--- src/rtl/gc_dram_host_port.sv ---
// Host-side GC-DRAM initiator: queues host requests, issues them in order around refresh, and
// returns read data in order. Define HOST_STALL_CNT_EN to add the stall_cnt output.
module gc_dram_host_port #(
    parameter int unsigned ADDR_W = 10,
    parameter int unsigned DATA_W = 64,
    parameter int unsigned RD_LAT = 1,
    parameter int unsigned QDEPTH = 4
) (
    input  logic              clk,
    input  logic              rst,
    input  logic              req_valid,
    output logic              req_ready,
    input  logic              req_wr,
    input  logic [ADDR_W-1:0] req_addr,
    input  logic [DATA_W-1:0] req_wdata,
    output logic              rsp_valid,
    input  logic              rsp_ready,
    output logic [DATA_W-1:0] rsp_rdata,
    input  logic              mem_busy,
    output logic              mem_we,
    output logic              mem_re,
    output logic [ADDR_W-1:0] mem_waddr,
    output logic [ADDR_W-1:0] mem_raddr,
    output logic [DATA_W-1:0] mem_in,
    input  logic [DATA_W-1:0] mem_rd
`ifdef HOST_STALL_CNT_EN
    ,
    output logic [15:0]       stall_cnt
`endif
);

    localparam int unsigned PW = $clog2(QDEPTH);
    localparam int unsigned CW = PW + 1;

    typedef enum logic [1:0] {StIdle, StIssue, StStall} state_t;

    state_t state;

    logic [QDEPTH-1:0] q_wr;
    logic [ADDR_W-1:0] q_addr  [QDEPTH];
    logic [DATA_W-1:0] q_wdata [QDEPTH];
    logic [PW-1:0]     q_wptr, q_rptr;
    logic [CW-1:0]     q_count, q_count_next;

    logic [DATA_W-1:0] r_data [QDEPTH];
    logic [PW-1:0]     r_wptr, r_rptr;
    logic [CW-1:0]     r_count;

    logic [RD_LAT-1:0] rd_pipe;
    logic [CW-1:0]     inflight;

    logic q_empty, push_req, credit, head_wr, issue, issue_wr, issue_rd, capture, pop_rsp;

    // The FSM is the authority on whether the request FIFO holds anything.
    assign q_empty  = (state == StIdle);
    assign req_ready = (q_count != CW'(QDEPTH));
    assign push_req = req_valid & req_ready;
    assign credit   = ({1'b0, inflight} + {1'b0, r_count}) < (CW + 1)'(QDEPTH);
    assign head_wr  = q_wr[q_rptr];
    assign issue    = !q_empty && !mem_busy && (head_wr || credit);
    assign issue_wr = issue & head_wr;
    assign issue_rd = issue & !head_wr;
    assign capture  = rd_pipe[RD_LAT-1];
    assign rsp_valid = (r_count != '0);
    assign pop_rsp  = rsp_valid & rsp_ready;
    assign q_count_next = q_count + CW'(push_req) - CW'(issue);

    always_comb begin
        mem_we    = issue_wr;
        mem_re    = issue_rd;
        mem_waddr = issue_wr ? q_addr[q_rptr] : '0;
        mem_raddr = issue_rd ? q_addr[q_rptr] : '0;
        mem_in    = issue_wr ? q_wdata[q_rptr] : '0;
        rsp_rdata = rsp_valid ? r_data[r_rptr] : '0;
    end

    always_ff @(posedge clk) begin
        if (push_req) begin
            q_wr[q_wptr]    <= req_wr;
            q_addr[q_wptr]  <= req_addr;
            q_wdata[q_wptr] <= req_wdata;
        end
        if (capture) begin
            r_data[r_wptr] <= mem_rd;
        end
    end

    always_ff @(posedge clk) begin
        if (rst) begin
            q_wptr  <= '0;
            q_rptr  <= '0;
            q_count <= '0;
            r_wptr  <= '0;
            r_rptr  <= '0;
            r_count <= '0;
        end else begin
            if (push_req) q_wptr <= q_wptr + 1'b1;
            if (issue)    q_rptr <= q_rptr + 1'b1;
            q_count <= q_count_next;
            if (capture)  r_wptr <= r_wptr + 1'b1;
            if (pop_rsp)  r_rptr <= r_rptr + 1'b1;
            r_count <= r_count + CW'(capture) - CW'(pop_rsp);
        end
    end

    // Dropping the pipe on reset discards data of reads already on the DRAM bus.
    always_ff @(posedge clk) begin
        if (rst) begin
            rd_pipe  <= '0;
            inflight <= '0;
        end else begin
            rd_pipe[0] <= issue_rd;
            for (int i = 1; i < RD_LAT; i++) begin
                rd_pipe[i] <= rd_pipe[i-1];
            end
            inflight <= inflight + CW'(issue_rd) - CW'(capture);
        end
    end

    // Stall means a head was present but blocked in the previous cycle.
    always_ff @(posedge clk) begin
        if (rst) begin
            state <= StIdle;
        end else if (q_count_next == '0) begin
            state <= StIdle;
        end else if (!q_empty && !issue) begin
            state <= StStall;
        end else begin
            state <= StIssue;
        end
    end

`ifdef HOST_STALL_CNT_EN
    always_ff @(posedge clk) begin
        if (rst) begin
            stall_cnt <= '0;
        end else if (state == StStall && stall_cnt != 16'hFFFF) begin
            stall_cnt <= stall_cnt + 16'd1;
        end
    end
`endif

endmodule
--- config.mk ---
export PLATFORM = asap7
export DESIGN_NAME = gc_dram_host_port
export DESIGN_NICKNAME = d
export VERILOG_FILES = /design/src/rtl/gc_dram_host_port.sv
export SDC_FILE = /design/constraint.sdc
export NUM_CORES = 1
export LEC_CHECK = 0
export BUFFER_PORTS_ARGS = -buffer_cell BUFx2_ASAP7_75t_R
export CAP_MARGIN = 30
export CELL_PAD_IN_SITES_DETAIL_PLACEMENT = 0
export CELL_PAD_IN_SITES_GLOBAL_PLACEMENT = 2
export CORE_ASPECT_RATIO = 2
export CORE_MARGIN = 2
export CORE_UTILIZATION = 42
export CORNER = TC
export CTS_CLUSTER_SIZE = 28
export DETAILED_ROUTE_END_ITERATION = 10
export GPL_TIMING_DRIVEN = 1
export PLACE_DENSITY_LB_ADDON = 0.1
export SYNTH_ARGS = -nofsm -noshare
export SYNTH_HDL_FRONTEND = slang
export SYNTH_SLANG_ARGS = --single-unit
--- constraint.sdc ---
# times in ps, capacitances in fF
create_clock -name clk -period 940 [get_ports clk]
set_clock_uncertainty 20 [all_clocks]
set_input_delay 235 -clock clk [delete_from_list [all_inputs] [get_ports clk]]
set_output_delay 235 -clock clk [all_outputs]
set_load 0.5 [all_outputs]
--- asap7_excerpts/config.mk ---
# Excerpt of asap7/config.mk
# A value set with ?= is a default, which the design's own settings replace.
export DONT_USE_CELLS          = *x1p*_ASAP7* *xp*_ASAP7*
export DONT_USE_CELLS          += SDF* ICG*
export PLACE_DENSITY ?= 0.60
export MIN_ROUTING_LAYER       ?= M2
export MIN_CLK_ROUTING_LAYER   ?= M4
export MAX_ROUTING_LAYER       ?= M7
--- asap7_excerpts/tech.lef ---
# Excerpt of asap7/lef/asap7_tech_1x_201209.lef
LAYER M2
  TYPE ROUTING ;
  DIRECTION HORIZONTAL ;
  WIDTH 0.018 ;
  PITCH 0.045 0.036 ;
END M2
LAYER M3
  TYPE ROUTING ;
  DIRECTION VERTICAL ;
  PITCH 0.036 ;
  WIDTH 0.018 ;
END M3
LAYER M4
  TYPE ROUTING ;
  DIRECTION HORIZONTAL ;
  PITCH 0.048 ;
  WIDTH 0.024 ;
END M4
LAYER M5
  TYPE ROUTING ;
  DIRECTION VERTICAL ;
  PITCH 0.048 ;
  WIDTH 0.024 ;
END M5
LAYER M6
  TYPE ROUTING ;
  DIRECTION HORIZONTAL ;
  PITCH 0.064 ;
  WIDTH 0.032 ;
END M6
LAYER M7
  TYPE ROUTING ;
  DIRECTION VERTICAL ;
  PITCH 0.064 ;
  WIDTH 0.032 ;
  TYPE ROUTING ;
  DIRECTION VERTICAL ;
END M7
# Excerpt of asap7/lef/asap7sc7p5t_28_R_1x_220121a.lef
SITE asap7sc7p5t
  CLASS CORE ;
  SIZE 0.054 BY 0.270 ;
END asap7sc7p5t
--- asap7_excerpts/setRC.tcl ---
# Excerpt of asap7/setRC.tcl
# kohm/um and fF/um, for estimates until the routed wires are extracted.
set_layer_rc -layer M2 -resistance 4.62311E-02 -capacitance 1.84542E-01
set_layer_rc -layer M3 -resistance 3.63251E-02 -capacitance 1.53955E-01
set_layer_rc -layer M4 -resistance 2.03083E-02 -capacitance 1.89434E-01
set_layer_rc -layer M5 -resistance 1.93005E-02 -capacitance 1.71593E-01
set_layer_rc -layer M6 -resistance 1.18619E-02 -capacitance 1.76146E-01
set_layer_rc -layer M7 -resistance 1.25311E-02 -capacitance 1.47030E-01
set_wire_rc -signal -resistance 3.23151E-02 -capacitance 1.73323E-01
set_wire_rc -clock -resistance 5.13971E-02 -capacitance 1.44549E-01
--- asap7_excerpts/cells.lib ---
/* Excerpt of the cell library that the flow read, with its values unchanged. It holds, for a
   selection of cell families, the type with the most instances after synthesis (run 1). It also
   covers part of the worst setup path after layout (run 1). Delay tables are given for some arcs of
   that path. Further tables are examples, with their first few index points only. Units and nominal
   conditions, the same in each file, are given once. Everything else is left out. */
/* asap7/lib/NLDM/asap7sc7p5t_AO_RVT_TT_nldm_211120.lib.gz */
library (asap7sc7p5t_AO_RVT_TT_nldm_211120) {
  delay_model : table_lookup;
  capacitive_load_unit (1,ff);
  leakage_power_unit : "1pW";
  time_unit : "1ps";
  voltage_unit : "1V";
  input_threshold_pct_fall : 50;
  input_threshold_pct_rise : 50;
  nom_temperature : 25;
  nom_voltage : 0.7;
  output_threshold_pct_fall : 50;
  output_threshold_pct_rise : 50;
  slew_lower_threshold_pct_fall : 10;
  slew_lower_threshold_pct_rise : 10;
  slew_upper_threshold_pct_fall : 90;
  slew_upper_threshold_pct_rise : 90;
  operating_conditions (PVT_0P7V_25C) {
    process : 1;
    temperature : 25;
    voltage : 0.7;
  }
  cell (AO21x1_ASAP7_75t_R) {
    area : 0.08748;
    leakage_power () {
      value : 121.333;
    }
    pin (Y) {
      direction : output;
      function : "(A1 * A2) + (B)";
      max_capacitance : 46.08;
    }
    pin (A1) {
      direction : input;
      capacitance : 0.556025;
    }
    pin (A2) {
      direction : input;
      capacitance : 0.57002;
    }
    pin (B) {
      direction : input;
      capacitance : 0.570737;
    }
  }
}
/* asap7/lib/NLDM/asap7sc7p5t_INVBUF_RVT_TT_nldm_220122.lib.gz */
library (asap7sc7p5t_INVBUF_RVT_TT_nldm_211120) {
  lu_table_template (delay_template_7x7_x1) {
    variable_1 : input_net_transition;
    variable_2 : total_output_net_capacitance;
  }
  cell (BUFx6f_ASAP7_75t_R) {
    area : 0.1458;
    pin (Y) {
      direction : output;
      function : "A";
      max_capacitance : 184.32;
      timing () {
        related_pin : "A";
        timing_sense : positive_unate;
        timing_type : combinational;
        cell_fall (delay_template_7x7_x1) {
          index_1 ("5, 10, 20, 40, 80, 160, 320");
          index_2 ("2.88, 5.76, 11.52, 23.04, 46.08, 92.16, 184.32");
          values ( \
            "15.8558, 18.1043, 21.8641, 28.5753, 41.4033, 66.7055, 117.228", \
            "17.6858, 19.9362, 23.7036, 30.4251, 43.2495, 68.5685, 119.083", \
            "21.2604, 23.4789, 27.2467, 33.9522, 46.7578, 72.028, 122.543", \
            "27.2737, 29.6023, 33.501, 40.2615, 53.0502, 78.4474, 128.971", \
            "35.5785, 38.1133, 42.1747, 49.1103, 61.9839, 87.2891, 137.748", \
            "46.8189, 49.6562, 54.0969, 61.3466, 74.2953, 99.6163, 150.213", \
            "62.2754, 65.5446, 70.569, 78.3292, 91.6669, 116.761, 167" \
          );
        }
      }
    }
    pin (A) {
      direction : input;
      capacitance : 1.20287;
    }
  }
  cell (INVx1_ASAP7_75t_R) {
    area : 0.04374;
    leakage_power () {
      value : 51.1588;
    }
    pin (Y) {
      direction : output;
      function : "!A";
      max_capacitance : 46.08;
    }
    pin (A) {
      direction : input;
      capacitance : 0.619928;
    }
  }
}
/* asap7/lib/NLDM/asap7sc7p5t_OA_RVT_TT_nldm_211120.lib.gz */
library (asap7sc7p5t_OA_RVT_TT_nldm_211120) {
  lu_table_template (delay_template_7x7_x1) {
    variable_1 : input_net_transition;
    variable_2 : total_output_net_capacitance;
  }
  cell (OA21x2_ASAP7_75t_R) {
    area : 0.10206;
    pin (Y) {
      direction : output;
      function : "(A1 * B) + (A2 * B)";
      max_capacitance : 92.16;
      timing () {
        related_pin : "A2";
        timing_sense : positive_unate;
        timing_type : combinational;
        cell_fall (delay_template_7x7_x1) {
          index_1 ("5, 10, 20, 40, 80, 160, 320");
          index_2 ("1.44, 2.88, 5.76, 11.52, 23.04, 46.08, 92.16");
          values ( \
            "23.7496, 27.2029, 32.9431, 43.0255, 62.0723, 99.6304, 174.522", \
            "25.1128, 28.5773, 34.3032, 44.415, 63.4473, 101.005, 175.893", \
            "28.2634, 31.7266, 37.4671, 47.5623, 66.6215, 104.268, 179.098", \
            "34.282, 37.7652, 43.53, 53.5663, 72.6427, 110.264, 185.039", \
            "42.9291, 46.6267, 52.5942, 62.9456, 82.053, 119.585, 194.456", \
            "55.0393, 59.0121, 65.3016, 75.7632, 95.0174, 132.842, 207.39", \
            "71.4792, 75.9554, 82.7653, 93.5677, 112.82, 150.28, 225.441" \
          );
        }
      }
    }
    pin (A1) {
      direction : input;
      capacitance : 0.554684;
    }
    pin (A2) {
      direction : input;
      capacitance : 0.584891;
    }
    pin (B) {
      direction : input;
      capacitance : 0.572654;
    }
  }
}
/* asap7/lib/NLDM/asap7sc7p5t_SEQ_RVT_TT_nldm_220123.lib */
library (asap7sc7p5t_SEQ_RVT_TT_nldm_220123) {
  lu_table_template (delay_template_7x7) {
    variable_1 : input_net_transition;
    variable_2 : total_output_net_capacitance;
  }
  power_lut_template (passive_power_template_7x1) {
    variable_1 : input_transition_time;
  }
  cell (DFFHQNx1_ASAP7_75t_R) {
    area : 0.2916;
    leakage_power () {
      value : 229.737;
    }
    pin (QN) {
      direction : output;
      function : "IQN";
      max_capacitance : 46.08;
    }
    pin (CLK) {
      direction : input;
      capacitance : 0.474736;
      internal_power () {
        when : "(!D * !QN)";
        fall_power (passive_power_template_7x1) {
          index_1 ("5, 10");
          values ( \
            "0.573837, 0.570405" \
          );
        }
      }
    }
    pin (D) {
      direction : input;
      capacitance : 0.558822;
    }
    ff (IQN,IQNN) {
      clocked_on : "CLK";
      next_state : "!D";
    }
  }
  cell (DFFHQNx3_ASAP7_75t_R) {
    area : 0.32076;
    pin (QN) {
      direction : output;
      function : "IQN";
      max_capacitance : 92.16;
      timing () {
        related_pin : "CLK";
        timing_sense : non_unate;
        timing_type : rising_edge;
        cell_fall (delay_template_7x7) {
          index_1 ("5, 10, 20, 40, 80, 160, 320");
          index_2 ("1.44, 2.88, 5.76, 11.52, 23.04, 46.08, 92.16");
          values ( \
            "65.6319, 70.5697, 78.444, 90.3344, 107.964, 136.985, 189.177", \
            "67.3921, 72.3184, 80.1993, 92.085, 109.699, 138.738, 190.93", \
            "70.7172, 75.6469, 83.527, 95.4134, 113.024, 142.064, 194.257", \
            "76.4094, 81.3386, 89.2178, 101.099, 118.714, 147.756, 199.949", \
            "84.2538, 89.1599, 97.0258, 108.901, 126.564, 155.562, 207.782", \
            "94.5852, 99.5327, 107.415, 119.269, 136.922, 165.946, 218.141", \
            "108.38, 113.31, 121.181, 133.074, 150.678, 179.752, 231.911" \
          );
        }
      }
    }
    pin (CLK) {
      direction : input;
      capacitance : 0.475262;
    }
    pin (D) {
      direction : input;
      capacitance : 0.55868;
    }
    ff (IQN,IQNN) {
      clocked_on : "CLK";
      next_state : "!D";
    }
  }
}
/* asap7/lib/NLDM/asap7sc7p5t_SIMPLE_RVT_TT_nldm_211120.lib.gz */
library (asap7sc7p5t_SIMPLE_RVT_TT_nldm_211120) {
  cell (NOR2x1_ASAP7_75t_R) {
    area : 0.08748;
    leakage_power () {
      value : 82.0628;
    }
    pin (Y) {
      direction : output;
      function : "(!A * !B)";
      max_capacitance : 46.08;
    }
    pin (A) {
      direction : input;
      capacitance : 1.00136;
    }
    pin (B) {
      direction : input;
      capacitance : 1.01718;
    }
  }
}
---- Word level (Yosys, flattened, before mapping) ----
Memory sizes are Yosys's and may differ from the RTL's. A register that Yosys moved wholly into a read port is not among the register bits.
Index checks and enable logic that the tools add are counted.
cells by class
  mux-type cells .......................... 20
  add/sub/neg operators ................... 11
  eq/ne operators ......................... 1
  $lt $le $gt $ge ......................... 4
  reductions and logical operators ........ 13
  bitwise operators ....................... 4
operator list
  kind                                                                   count
  64-bit two-way mux                                                     2
  10-bit two-way mux                                                     2
  2-bit two-way mux                                                      7
  3-bit by 1-bit adder with 3-bit output                                 3
  3-bit by 1-bit subtractor with 3-bit output                            3
  2-bit by 1-bit adder with 2-bit output, second input constant          4
  2-bit by 3-bit < comparator with 1-bit output, second input constant   2
  1-bit two-way mux                                                      6
  3-bit by 3-bit adder with 4-bit output                                 1
  1-bit bitwise AND                                                      4
  4-bit bitwise mux                                                      1
  1-bit logical AND                                                      4
  1-bit logical NOT                                                      4
  4-bit by 3-bit < comparator with 1-bit output, second input constant   1
  3-bit logical NOT                                                      1
  3-bit inequality test, second input constant                           1
  3-bit nonzero test                                                     1
  1-bit binary-select mux with 2-bit select                              1
  1-bit demux with 2-bit select                                          1
  2-bit by 1-bit >= comparator with 1-bit output, second input constant  1
  2-bit logical NOT                                                      1
  2-bit OR reduction                                                     1
  1-bit logical OR                                                       1
storage, ports and cells
  flip-flop bits (word level) ............. 24
  bits in writable memories ............... 552
  output and inout bits ................... 152
  memories ................................ 3
  input port bits ......................... 144
memories
  name     depth  width  rd ports  clocked after Yosys merged registers in  wr ports  line  text
  q_wdata  4      64     1         1                                        1         41    logic [DATA_W-1:0] q_wdata [QDEPTH];
  r_data   4      64     1         1                                        1         45    logic [DATA_W-1:0] r_data [QDEPTH];
  q_addr   4      10     1         1                                        1         40    logic [ADDR_W-1:0] q_addr [QDEPTH];

---- Depth between registers and ports, before layout ----
Gate-level depths: netlist (run 1).
  word-level depth ........................ 7
  gate-level depth with buffers ........... 12

---- Worst setup path after synthesis (run 1) ----
No wires, ideal clock.
  kind .................................... input to output
  start point ............................. in mem_busy
  end point ............................... out mem_raddr[0]
  required time ........................... 685.0 ps
  path buffers ............................ 1
  slack ................................... 312.2 ps
  arrival ................................. 372.8 ps
  stages on the path ...................... 5
  path through ............................ AO21x1 -> OR4x1 -> INVx1 -> BUFx3 -> AND2x2
on the way
  word-level cells in the longest chain between the ends .. 5
RTL lines
  element                          line  text
  from (decl)                      19    input logic mem_busy,
  1-bit logical NOT                60    assign issue = !q_empty && !mem_busy && (head_wr || credit);
  1-bit logical AND (2 in series)  60
  1-bit bitwise AND                62    assign issue_rd = issue & !head_wr;
  named net mem_re                 21    output logic mem_re,
  10-bit two-way mux               72    mem_raddr = issue_rd ? q_addr[q_rptr] : '0;
  to (decl)                        23    output logic [ADDR_W-1:0] mem_raddr,
The timed path passes the listed nets, and every way through them passes these cells.

---- Use of the excerpt's cells after synthesis (run 1) ----
instances and area
  library cell      count  total area (um^2)
  DFFHQNx1          580    169.128
  NOR2x1            574    50.214
  AO21x1            552    48.289
  INVx1             291    12.728
  OA21x2            133    13.574
  BUFx6f            4      0.583
  other types (21)  883    87.742
  total             3017   382.258

---- Cell delays on the worst setup path of the routed design (run 1) ----
Loads are pin plus wire capacitance. Wire resistance can move a delay away from a plain table lookup.
start of the path
  kind .................................... register to output
  clock arrival at the launching flip-flop .. 101.4 ps
arcs
  library cell  arc      transitions  input wire delay (ps)  input transition (ps)  output load (fF)  cell delay (ps)
  DFFHQNx3      CLK->QN  rise->fall   0.0                    18.4                   58.43             133.4
  BUFx6f        A->Y     fall->fall   43.7                   220.4                  66.32             74.4
  OA211x2       A2->Y    fall->fall   38.3                   147.3                  0.77              64.1
  OA21x2        A2->Y    fall->fall   0.1                    16.2                   0.57              25.0
  BUFx2         A->Y     fall->fall   0.0                    9.0                    0.85              18.5
end of the path
  arrival ................................. 499.1 ps
  required time ........................... 685.0 ps
  slack ................................... 185.9 ps

==> results of run 1 <==
[cell usage in the layout (no fill, tap or decap)]
master      instances
AO21x1            552
CKINVDCx11          1
OA211x2           268
BUFx4f              3
AOI22x1             1
AND2x2             33
OR3x1               2
AND3x1             10
BUFx3              13
OAI21x1             2
FAx1                3
AOI21x1             4
BUFx2             296
NOR2x1            574
DFFHQNx2            2
BUFx24              5
NAND3x1             1
INVx2               2
BUFx10             14
OR4x1               1
DFFHQNx1          576
BUFx8               3
BUFx6f              6
INVx5               1
AOI211x1            1
OA31x2              1
AO21x2             30
DFFHQNx3            2
XOR2x2              5
XNOR2x2             9
INVx3               3
OA21x2            133
INVx1             289
OR2x2               4
AND4x1              4
BUFx16f            29
NAND2x1           274
[worst min-delay path: stages (launching register included)]
cell and delay, ps:
DFFHQNx1 55, NAND2x1 12, AND3x1 17
[cell families (layout without fill, tap and decap cells)]
kind of cell	after synthesis	count (layout)	share of synthesized area
XOR/XNOR	14	14	0.005874
buffers and inverters	525	665	0.08818
AND/OR/NAND/NOR	903	903	0.2070
AO/OA/AOI/OAI	992	992	0.2549
adder cells (fa/ha/maj)	3	3	0.001602
flip-flops	580	580	0.4424
[power breakdown]
group | switching, mW | total (mW) | internal (mW)
clock network | 0.252 | 0.541 | 0.289
logic | 0.487 | 1.15 | 0.663
registers | 0.212 | 1.43 | 1.22
[metal layers]
layer | wire, um | vias up | global-route usage | share of wire
M1 | - | 10070 | - | -
M2 | 3450 | 13480 | 0.1923 | 0.41
M3 | 3776 | 1087 | 0.1591 | 0.45
M4 | 850 | 140 | 0.02845 | 0.10
M5 | 256 | 2 | 0.01754 | 0.031
M6 | 0 | 0 | 0 | 0
M7 | 0 | - | 0 | 0
[stage by stage]
stage	worst slack [ps]	hold WS, ps	instances
floorplan	312.2	46.13	3017
global placement	213.1	43.82	3417
detailed placement	209.5	44.45	3417
CTS	196.0	45.89	3467
global route	178.4	48.37	3471
finish	185.9	45.98	3471
[cell type report]
cell class,count,area share
Timing Repair Buffer,324,0.06375
Sequential cell,580,0.4127
Multi-Input combinational cell,1912,0.4375
Clock buffer,45,0.03090
Tap cell,314,0.02233
Clock inverter,5,0.001707
Inverter,291,0.03111
[state kept, by name, summed over array words and instances (netlist names), named ones only]
register	flops
q_count	3
r_wptr	2
r_rptr	2
q_addr	40
inflight	3
r_count	3
q_wr	4
capture	1
r_data	256
q_wptr	2
state	2
q_wdata	256
q_rptr	2
[worst min-delay path by stage]
stage | startpoint | cells after the start | endpoint | slack [ps]
2_1_floorplan | r_rptr[0] | 2 | flop | 46
3_3_place_gp | r_rptr[0] | 2 | flop | 44
3_5_place_dp | r_rptr[0] | 2 | flop | 44
4_1_cts | r_rptr[0] | 2 | flop | 46
5_1_grt | r_rptr[0] | 2 | flop | 48
6_report | r_rptr[0] | 2 | flop | 46
==> impl_metrics.json, run 1 <==
{
  "area_delta_synth_final_pct": 7.274,
  "tritoncts": "built",
  "yosysMostFrequentCell": "DFFHQNx1",
  "slowest_delay_ps": 133,
  "synthFlopType": "DFFHQNx1",
  "core_area_sq_um": 901.9,
  "synth_top_area_frac": 0.4424,
  "hold_buffers": 0,
  "status": "completed",
  "cp-endpoint": "mem_in[49]",
  "worstReg2RegStart": "capture",
  "path_class": "reg2out",
  "cp_slowest_cell": "DFFHQNx3",
  "grt-ovfl-total": 0,
  "drive_gt1_frac": 0.2734,
  "hold_violations": 0,
  "netlist_area_sq_um": 382.3,
  "setup_tns_ps": 0,
  "wl_um": 8333,
  "max_cap_viol_count": 0,
  "floorplan.rows": 157,
  "slew_viol_final": 0,
  "fillers": 4495,
  "clock-root-buffer": "BUFx8",
  "tightestPinTransition_ps": 264.1,
  "rrSetupSlack_ps": 469,
  "dieHeight_um": 46.66,
  "path_max_fanout": 73,
  "power.total_mw": 3.122,
  "grt_pass1_vias": 23240,
  "hp-class": "reg2reg",
  "period_needed_ps": 754.1,
  "synth.avg_cell_area_sq_um": 0.1267,
  "peakVddDrop_v": 0.002503,
  "wl_per_cell_um": 2.401,
  "ant_nets": 0,
  "yosysWarnings": 1,
  "cts_buffers": 29,
  "worst_ep_arrival_time_ps": 499,
  "route.detailed.drc": 0,
  "dpl.hpwl_um": 5250,
  "finalSetupViolCount": 0,
  "postCtsSetupRepairBufs": 0,
  "regArea_sq_um": 169.2,
  "worstRegToRegCells": 5,
  "p_per_area_mw_per_mm2": 7612,
  "grt_pass1_wl_um": 12600,
  "htreeDepth": 1,
  "fin_area_sq_um": 410.1,
  "nets": 3285,
  "multi_input_area_sq_um": 179.4,
  "period_share": 0.8022,
  "placed_area_sq_um": 395.3,
  "cp.depth": 4,
  "cts_resized": 0,
  "fmax_ghz": 1.326,
  "synth.cells.most_frequent": "580 x DFFHQNx1, 574 x NOR2x1, 552 x AO21x1",
  "ys_ff_latch": 580,
  "maxSlewHeadroom": 0.1746,
  "ys_seq_area_frac": 0.4424,
  "routabilityCongestion": 0.5528,
  "synth_area_leaders": "DFFHQNx1 44%, NOR2x1 13%, AO21x1 13%",
  "yosysUniqueCellTypes": 27,
  "crit_family": "flip-flops",
  "io_buffers": 295,
  "syn-num-nets": 3164,
  "r2r_end": "r_data[1][12]",
  "startpoint_type": "flop",
  "track_usage": 0.08147,
  "fin_util": 0.4547,
  "clkTransAtPathRegs_ps": 20,
  "cts_max_path_buffers": 3,
  "syn-instance-count": 3017,
  "grt_max_degree": 161,
  "endpoint_kind": "output pin",
  "first_pass_iters": 5,
  "start_util": 0.4238,
  "path_cells": "BUFx6f -> OA211x2 -> OA21x2 -> BUFx2",
  "yosysTopAreaCell": "DFFHQNx1",
  "ios": 296,
  "critPathBufInv": 2,
  "dieArea_sq_mm": 0.001182,
  "drt-initial-drc-count": 538,
  "p_leak_nw": 368.5,
  "clock_latency_ps": 102,
  "crit_required_ps": 685,
  "rsz0062_at_grt": "no",
  "drt-vias-per-instance": 7.136,
  "die_x_um": 25.33,
  "diodes": 0,
  "vias": 24770,
  "ys_async_sr_fraction": 0,
  "cts_sinks": 580
}
(Power assumes the default switching activity.)
==> run 2, diff against run 1 <==
Settings changed: ABC_AREA set to 1, CORE_UTILIZATION 42 to 35.
Clock period 940 ps to 610 ps, I/O delays scaled along.
==> impl_metrics.json, run 2 <==
{
  "ios": 296,
  "yosysWarnings": 1,
  "final_common_cell": "AO21x1",
  "path_max_fanout": 70,
  "grt_pass1_wl_um": 13970,
  "htreeDepth": 1,
  "worstRegToRegCells": 10,
  "m2_length_um": 3892,
  "path_cells": "BUFx16f -> BUFx24 -> AO21x1 -> AO21x1 -> AOI21x1 -> BUFx2",
  "yosysTopAreaCell": "DFFHQNx1",
  "worstHoldPathCells": 2,
  "cts_max_path_buffers": 3,
  "fin_util": 0.3902,
  "wl_um": 9492,
  "peakVddDrop_v": 0.003332,
  "slowest_delay_ps": 76,
  "tritoncts": "built",
  "placedCellCount": 3610,
  "dieArea_sq_mm": 0.001387,
  "grt-ovfl-total": 0,
  "maxSlewHeadroom": -0.01551,
  "m4_length_um": 953,
  "io_buffers": 295,
  "cp_slowest_cell": "DFFHQNx3",
  "syn-num-nets": 3282,
  "startpoint_type": "flop",
  "synth.avg_cell_area_sq_um": 0.1218,
  "drt-vias-per-instance": 7.119,
  "netlist_area_sq_um": 381.9,
  "synth_top_area_frac": 0.4428,
  "slew_viol_final": 12,
  "p_per_area_mw_per_mm2": 11810,
  "syn-instance-count": 3135,
  "vias": 26120,
  "drt-initial-drc-count": 485,
  "ys_seq_area_frac": 0.4428,
  "period_needed_ps": 591.9,
  "route.detailed.drc": 0,
  "clock_latency_ps": 89,
  "core_area_sq_mm": 0.001081,
  "cp.depth": 6,
  "reg.largest.list": "q_wdata: 256 flops, r_data: 256 flops, q_addr: 40 flops",
  "critPathBufInv": 3,
  "cts_buffers": 30,
  "endpoint_kind": "output pin",
  "placed_area_sq_um": 403.7,
  "drive_gt1_frac": 0.2523,
  "hp-class": "reg2reg",
  "hold_violations": 0,
  "grt_max_degree": 129,
  "start_util": 0.3533,
  "post-place-ws_ps": 64.56,
  "synthFlopType": "DFFHQNx1",
  "routabilityCongestion": 0.5456,
  "area_delta_synth_final_pct": 10.43,
  "crit_required_ps": 438,
  "period_share": 0.9703,
  "power.total_mw": 4.980,
  "fmax_ghz": 1.689,
  "synth.cells.most_frequent": "793 x AO21x1, 580 x DFFHQNx1, 525 x NOR2x1",
  "crit_top_cell": "AO21x1",
  "finalNonFillerCells": 3669,
  "grt_pass1_vias": 23800,
  "final_cell_mix": "793 x AO21x1, 576 x DFFHQNx1, 525 x NOR2x1",
  "die_x_um": 27.36,
  "ys_ff_latch": 580,
  "setup_ws_ps": 18.09,
  "ys_async_sr_fraction": 0,
  "setup_tns_ps": 0,
  "fin_area_sq_um": 421.7,
  "worst_ep_arrival_time_ps": 419,
  "rsz0062_at_grt": "no",
  "yosysMostFrequentCell": "AO21x1",
  "diodes": 0,
  "synth_area_leaders": "DFFHQNx1 44%, AO21x1 18%, NOR2x1 12%",
  "clkTransAtPathRegs_ps": 18,
  "hold_ws_ps": 44.90,
  "dpl.hpwl_um": 6306,
  "max_cap_viol_count": 0,
  "yosysUniqueCellTypes": 25,
  "track_usage": 0.07939,
  "violations": "slew limit",
  "cts_sinks": 580,
  "wl_per_cell_um": 2.587,
  "floorplan.rows": 172,
  "finalSetupViolCount": 0,
  "nets": 3449,
  "ant_nets": 0,
  "hold_buffers": 0,
  "status": "complete, but fails checks",
  "tightestPinTransition_ps": 325.0,
  "crit_family": "buffers and inverters",
  "path_class": "reg2out",
  "wl_m3_um": 4424,
  "first_pass_iters": 4,
  "clock-root-buffer": "BUFx16f",
  "dieHeight_um": 50.71,
  "p_leak_nw": 395.6
}
run 2: kinds of logic after synthesis:
group | Yosys count | share of synthesized area
AO/OA/AOI/OAI | 1265 | 0.3108
XOR/XNOR | 7 | 0.002940
adder cells (fa/ha/maj) | 3 | 0.001603
buffers and inverters | 633 | 0.09235
flip-flops | 580 | 0.4428
AND/OR/NAND/NOR | 647 | 0.1494
run 2: where the power goes:
group | internal (mW) | switching, mW
clock network | 0.581 | 0.404
registers | 1.90 | 0.166
logic | 0.962 | 0.971
run 2: final timing paths:
| path | from | endpoint | slack [ps] |
|---|---|---|---|
| worst max-delay path | flop | rsp_rdata[8] | 18 |
| worst min-delay path | r_data[3][3] | r_data[3][3] | 45 |
| worst max register to register | q_rptr[1] | state[0] | 173 |
| worst min register to register | r_data[3][3] | r_data[3][3] | 45 |
run 2: final cells by class:
class                      count  area (sq um)
fill                        5279         659.1
tap                          344         10.03
clock inverter                 8        0.9331
sequential                   580         169.2
timing repair buffer         366         30.55
inverter                     402         17.70
multi-input combinational   1922         177.5
clock buffer                  47         15.80
run 2: layer usage:
layer  vias up  share of wire  GRT usage
M1       10410              -          -
M7           -              0          0
M4         148           0.10    0.02823
M5           0          0.023    0.01393
M6           0              0          0
M3        1268           0.47     0.1587
M2       14300           0.41     0.1855
run 2: what timing repair did:
item                       CTS  global route
resized for setup            0             2
setup buffers                0             1
setup endpoints to repair    0            13
run 2: worst reg2reg max path, stage by stage (launching register included):
cell	delay (ps)
DFFHQNx1	81
INVx1	33
NAND2x1	23
AOI21x1	13
OAI21x1	71
AOI21x1	33
OA21x2	36
FAx1	27
XNOR2x2	45
AO21x1	29
AOI21x1	13
==> run 3, diff against run 2 <==
Clock period 610 ps to 494 ps, I/O delays scaled along.
==> impl_metrics.json, run 3 (synthesis gave the netlist of run 2 again) <==
{
  "peakVddDrop_v": 0.004168,
  "hold_violations": 0,
  "p_per_area_mw_per_mm2": 14720,
  "area_delta_synth_final_pct": 13.00,
  "grt_max_degree": 65,
  "sw_frac_of_total": 0.3089,
  "hp-class": "in2reg",
  "reg.largest.list": "q_wdata: 256 flops, r_data: 256 flops, q_addr: 40 flops",
  "vias": 26460,
  "clockPowerShare": 0.203,
  "cts_max_path_buffers": 3,
  "power_frac_comb": 0.396,
  "m4_length_um": 882,
  "m2_length_um": 4011,
  "period_share": 0.9995,
  "track_usage": 0.08358,
  "routabilityCongestion": 0.5507,
  "clock_latency_ps": 92,
  "power.total_mw": 6.355,
  "period_needed_ps": 493.8,
  "rsz0062_at_grt": "yes",
  "grt_pass1_wl_um": 14620,
  "final_cell_mix": "793 x AO21x1, 573 x DFFHQNx1, 524 x NOR2x1",
  "cts_buffers": 30,
  "clock-root-buffer": "BUFx16f",
  "clkTransAtPathRegs_ps": 21,
  "hold_ws_ps": 35.59,
  "core_area_sq_mm": 0.001081,
  "cts_sinks": 580,
  "path_max_fanout": 64,
  "maxSlewHeadroom": 0.3423,
  "wl_um": 9968,
  "path_cells": "BUFx12f -> AO21x1 -> AO21x1 -> AOI21x1 -> BUFx2",
  "final_common_cell": "AO21x1",
  "grt-ovfl-total": 0,
  "drt-vias-per-instance": 7.126,
  "worst_ep_arrival_time_ps": 350,
  "floorplan.rows": 172,
  "p_sw_mw": 1.963,
  "first_pass_iters": 4,
  "crit_required_ps": 351,
  "diodes": 0,
  "crit_family": "compound AO/OA/AOI/OAI gates",
  "finalSetupViolCount": 0,
  "setup_tns_ps": 0,
  "slew_viol_final": 0,
  "tightestPinTransition_ps": 210.5,
  "cp_slowest_cell": "DFFHQNx2",
  "grt_pass1_vias": 24430,
  "route.detailed.drc": 0,
  "critPathBufInv": 2,
  "finalNonFillerCells": 3713,
  "wl_m3_um": 4858,
  "p_leak_nw": 419.7,
  "endpoint_kind": "output pin",
  "pwr-share-seq": 0.401,
  "placedCellCount": 3625,
  "nets": 3492,
  "htreeDepth": 1,
  "max_cap_viol_count": 0,
  "crit_top_cell": "AO21x1",
  "dieHeight_um": 50.71,
  "dpl.hpwl_um": 6563,
  "tritoncts": "built",
  "io_buffers": 295,
  "startpoint_type": "flop",
  "wl_per_cell_um": 2.685,
  "dieArea_sq_mm": 0.001387,
  "die_x_um": 27.36,
  "slowest_delay_ps": 69,
  "ios": 296,
  "start_util": 0.3533,
  "drt-initial-drc-count": 529,
  "cell_internal_pwr_mw": 4.392,
  "status": "completed",
  "fmax_ghz": 2.025,
  "path_class": "reg2out",
  "ant_nets": 0,
  "drive_gt1_frac": 0.2648
}
==> run 3: changes by cell type in the layout (fill, tap and decap cells not counted), sizes merged <==
cell	change
BUF	+47
INV	-3
==> run 3: path summary, 6_finish.rpt <==
kind                start  slack (ps)       endpoint  cells after the start
max                  flop         0.2  rsp_rdata[32]                      5
min            mem_rd[50]          36  r_data[2][50]                      2
max reg2reg     q_rptr[1]          75       state[0]                     12
min reg2reg  r_data[3][2]          45   r_data[3][2]                      2
==> run 3: worst reg2reg max path, stage by stage, from the launching register on <==
cell and delay, ps:
DFFHQNx2 67, BUFx6f 26, NOR2x2 13, OAI21x1 15, AOI21x1 25, BUFx3 28
BUFx12f 21, BUFx3 25, NOR3x1 18, OA21x2 32, FAx1 62, AO21x1 40
AOI21x1 14
==> run 3: what timing repair did <==
action / CTS / global route
pin swaps: 14 / 14
setup buffers: 17 / 2
endpoints found under the setup margin: 143 / 103
hold buffers: 0 / 0
cloned: 9 / 4
resized for setup: 59 / 44
==> run 3: cell type report <==
| type | count | area, sq um |
|---|---|---|
| fillers | 5358 | 649.3 |
| multi-input cells | 1922 | 177.6 |
| flip-flops and latches | 580 | 169.3 |
| repair buffers | 408 | 38.61 |
| inverters | 402 | 17.85 |
| clock buffers | 52 | 17.36 |
| well taps | 344 | 10.03 |
| clock inverters | 4 | 0.7290 |
| repair inverters | 1 | 0.08748 |
==> run 3: stage by stage <==
step | utilization | worst slack [ps] | cell area [sq um]
after floorplan | - | 63.84 | 381.9
after global placement | 0.3759 | 21.97 | 406.3
after detailed placement | 0.3759 | 20.89 | 406.3
after CTS | 0.3976 | 0.06345 | 429.7
after global routing | 0.3993 | -13.46 | 431.6
final | 0.3993 | 0.2238 | 431.6
==> run 3: per-layer routing <==
metal / GRT usage / up-vias / share of wire
M4: 0.02652 / 139 / 0.088
M3: 0.1755 / 1183 / 0.49
M6: 0 / 0 / 0
M5: 0.01359 / 0 / 0.022
M7: 0 / - / 0
M2: 0.1889 / 14640 / 0.40
M1: - / 10490 / -
==> run 3: power by group through the flow <==
stage	Clock (mW)	Combinational [mW]	Sequential (mW)
floorplan	0	1.95	2.58
global placement	0	2.39	2.61
detailed placement	0	2.40	2.61
CTS	1.31	2.52	2.55
global route	1.35	2.67	2.57
finish	1.29	2.52	2.55
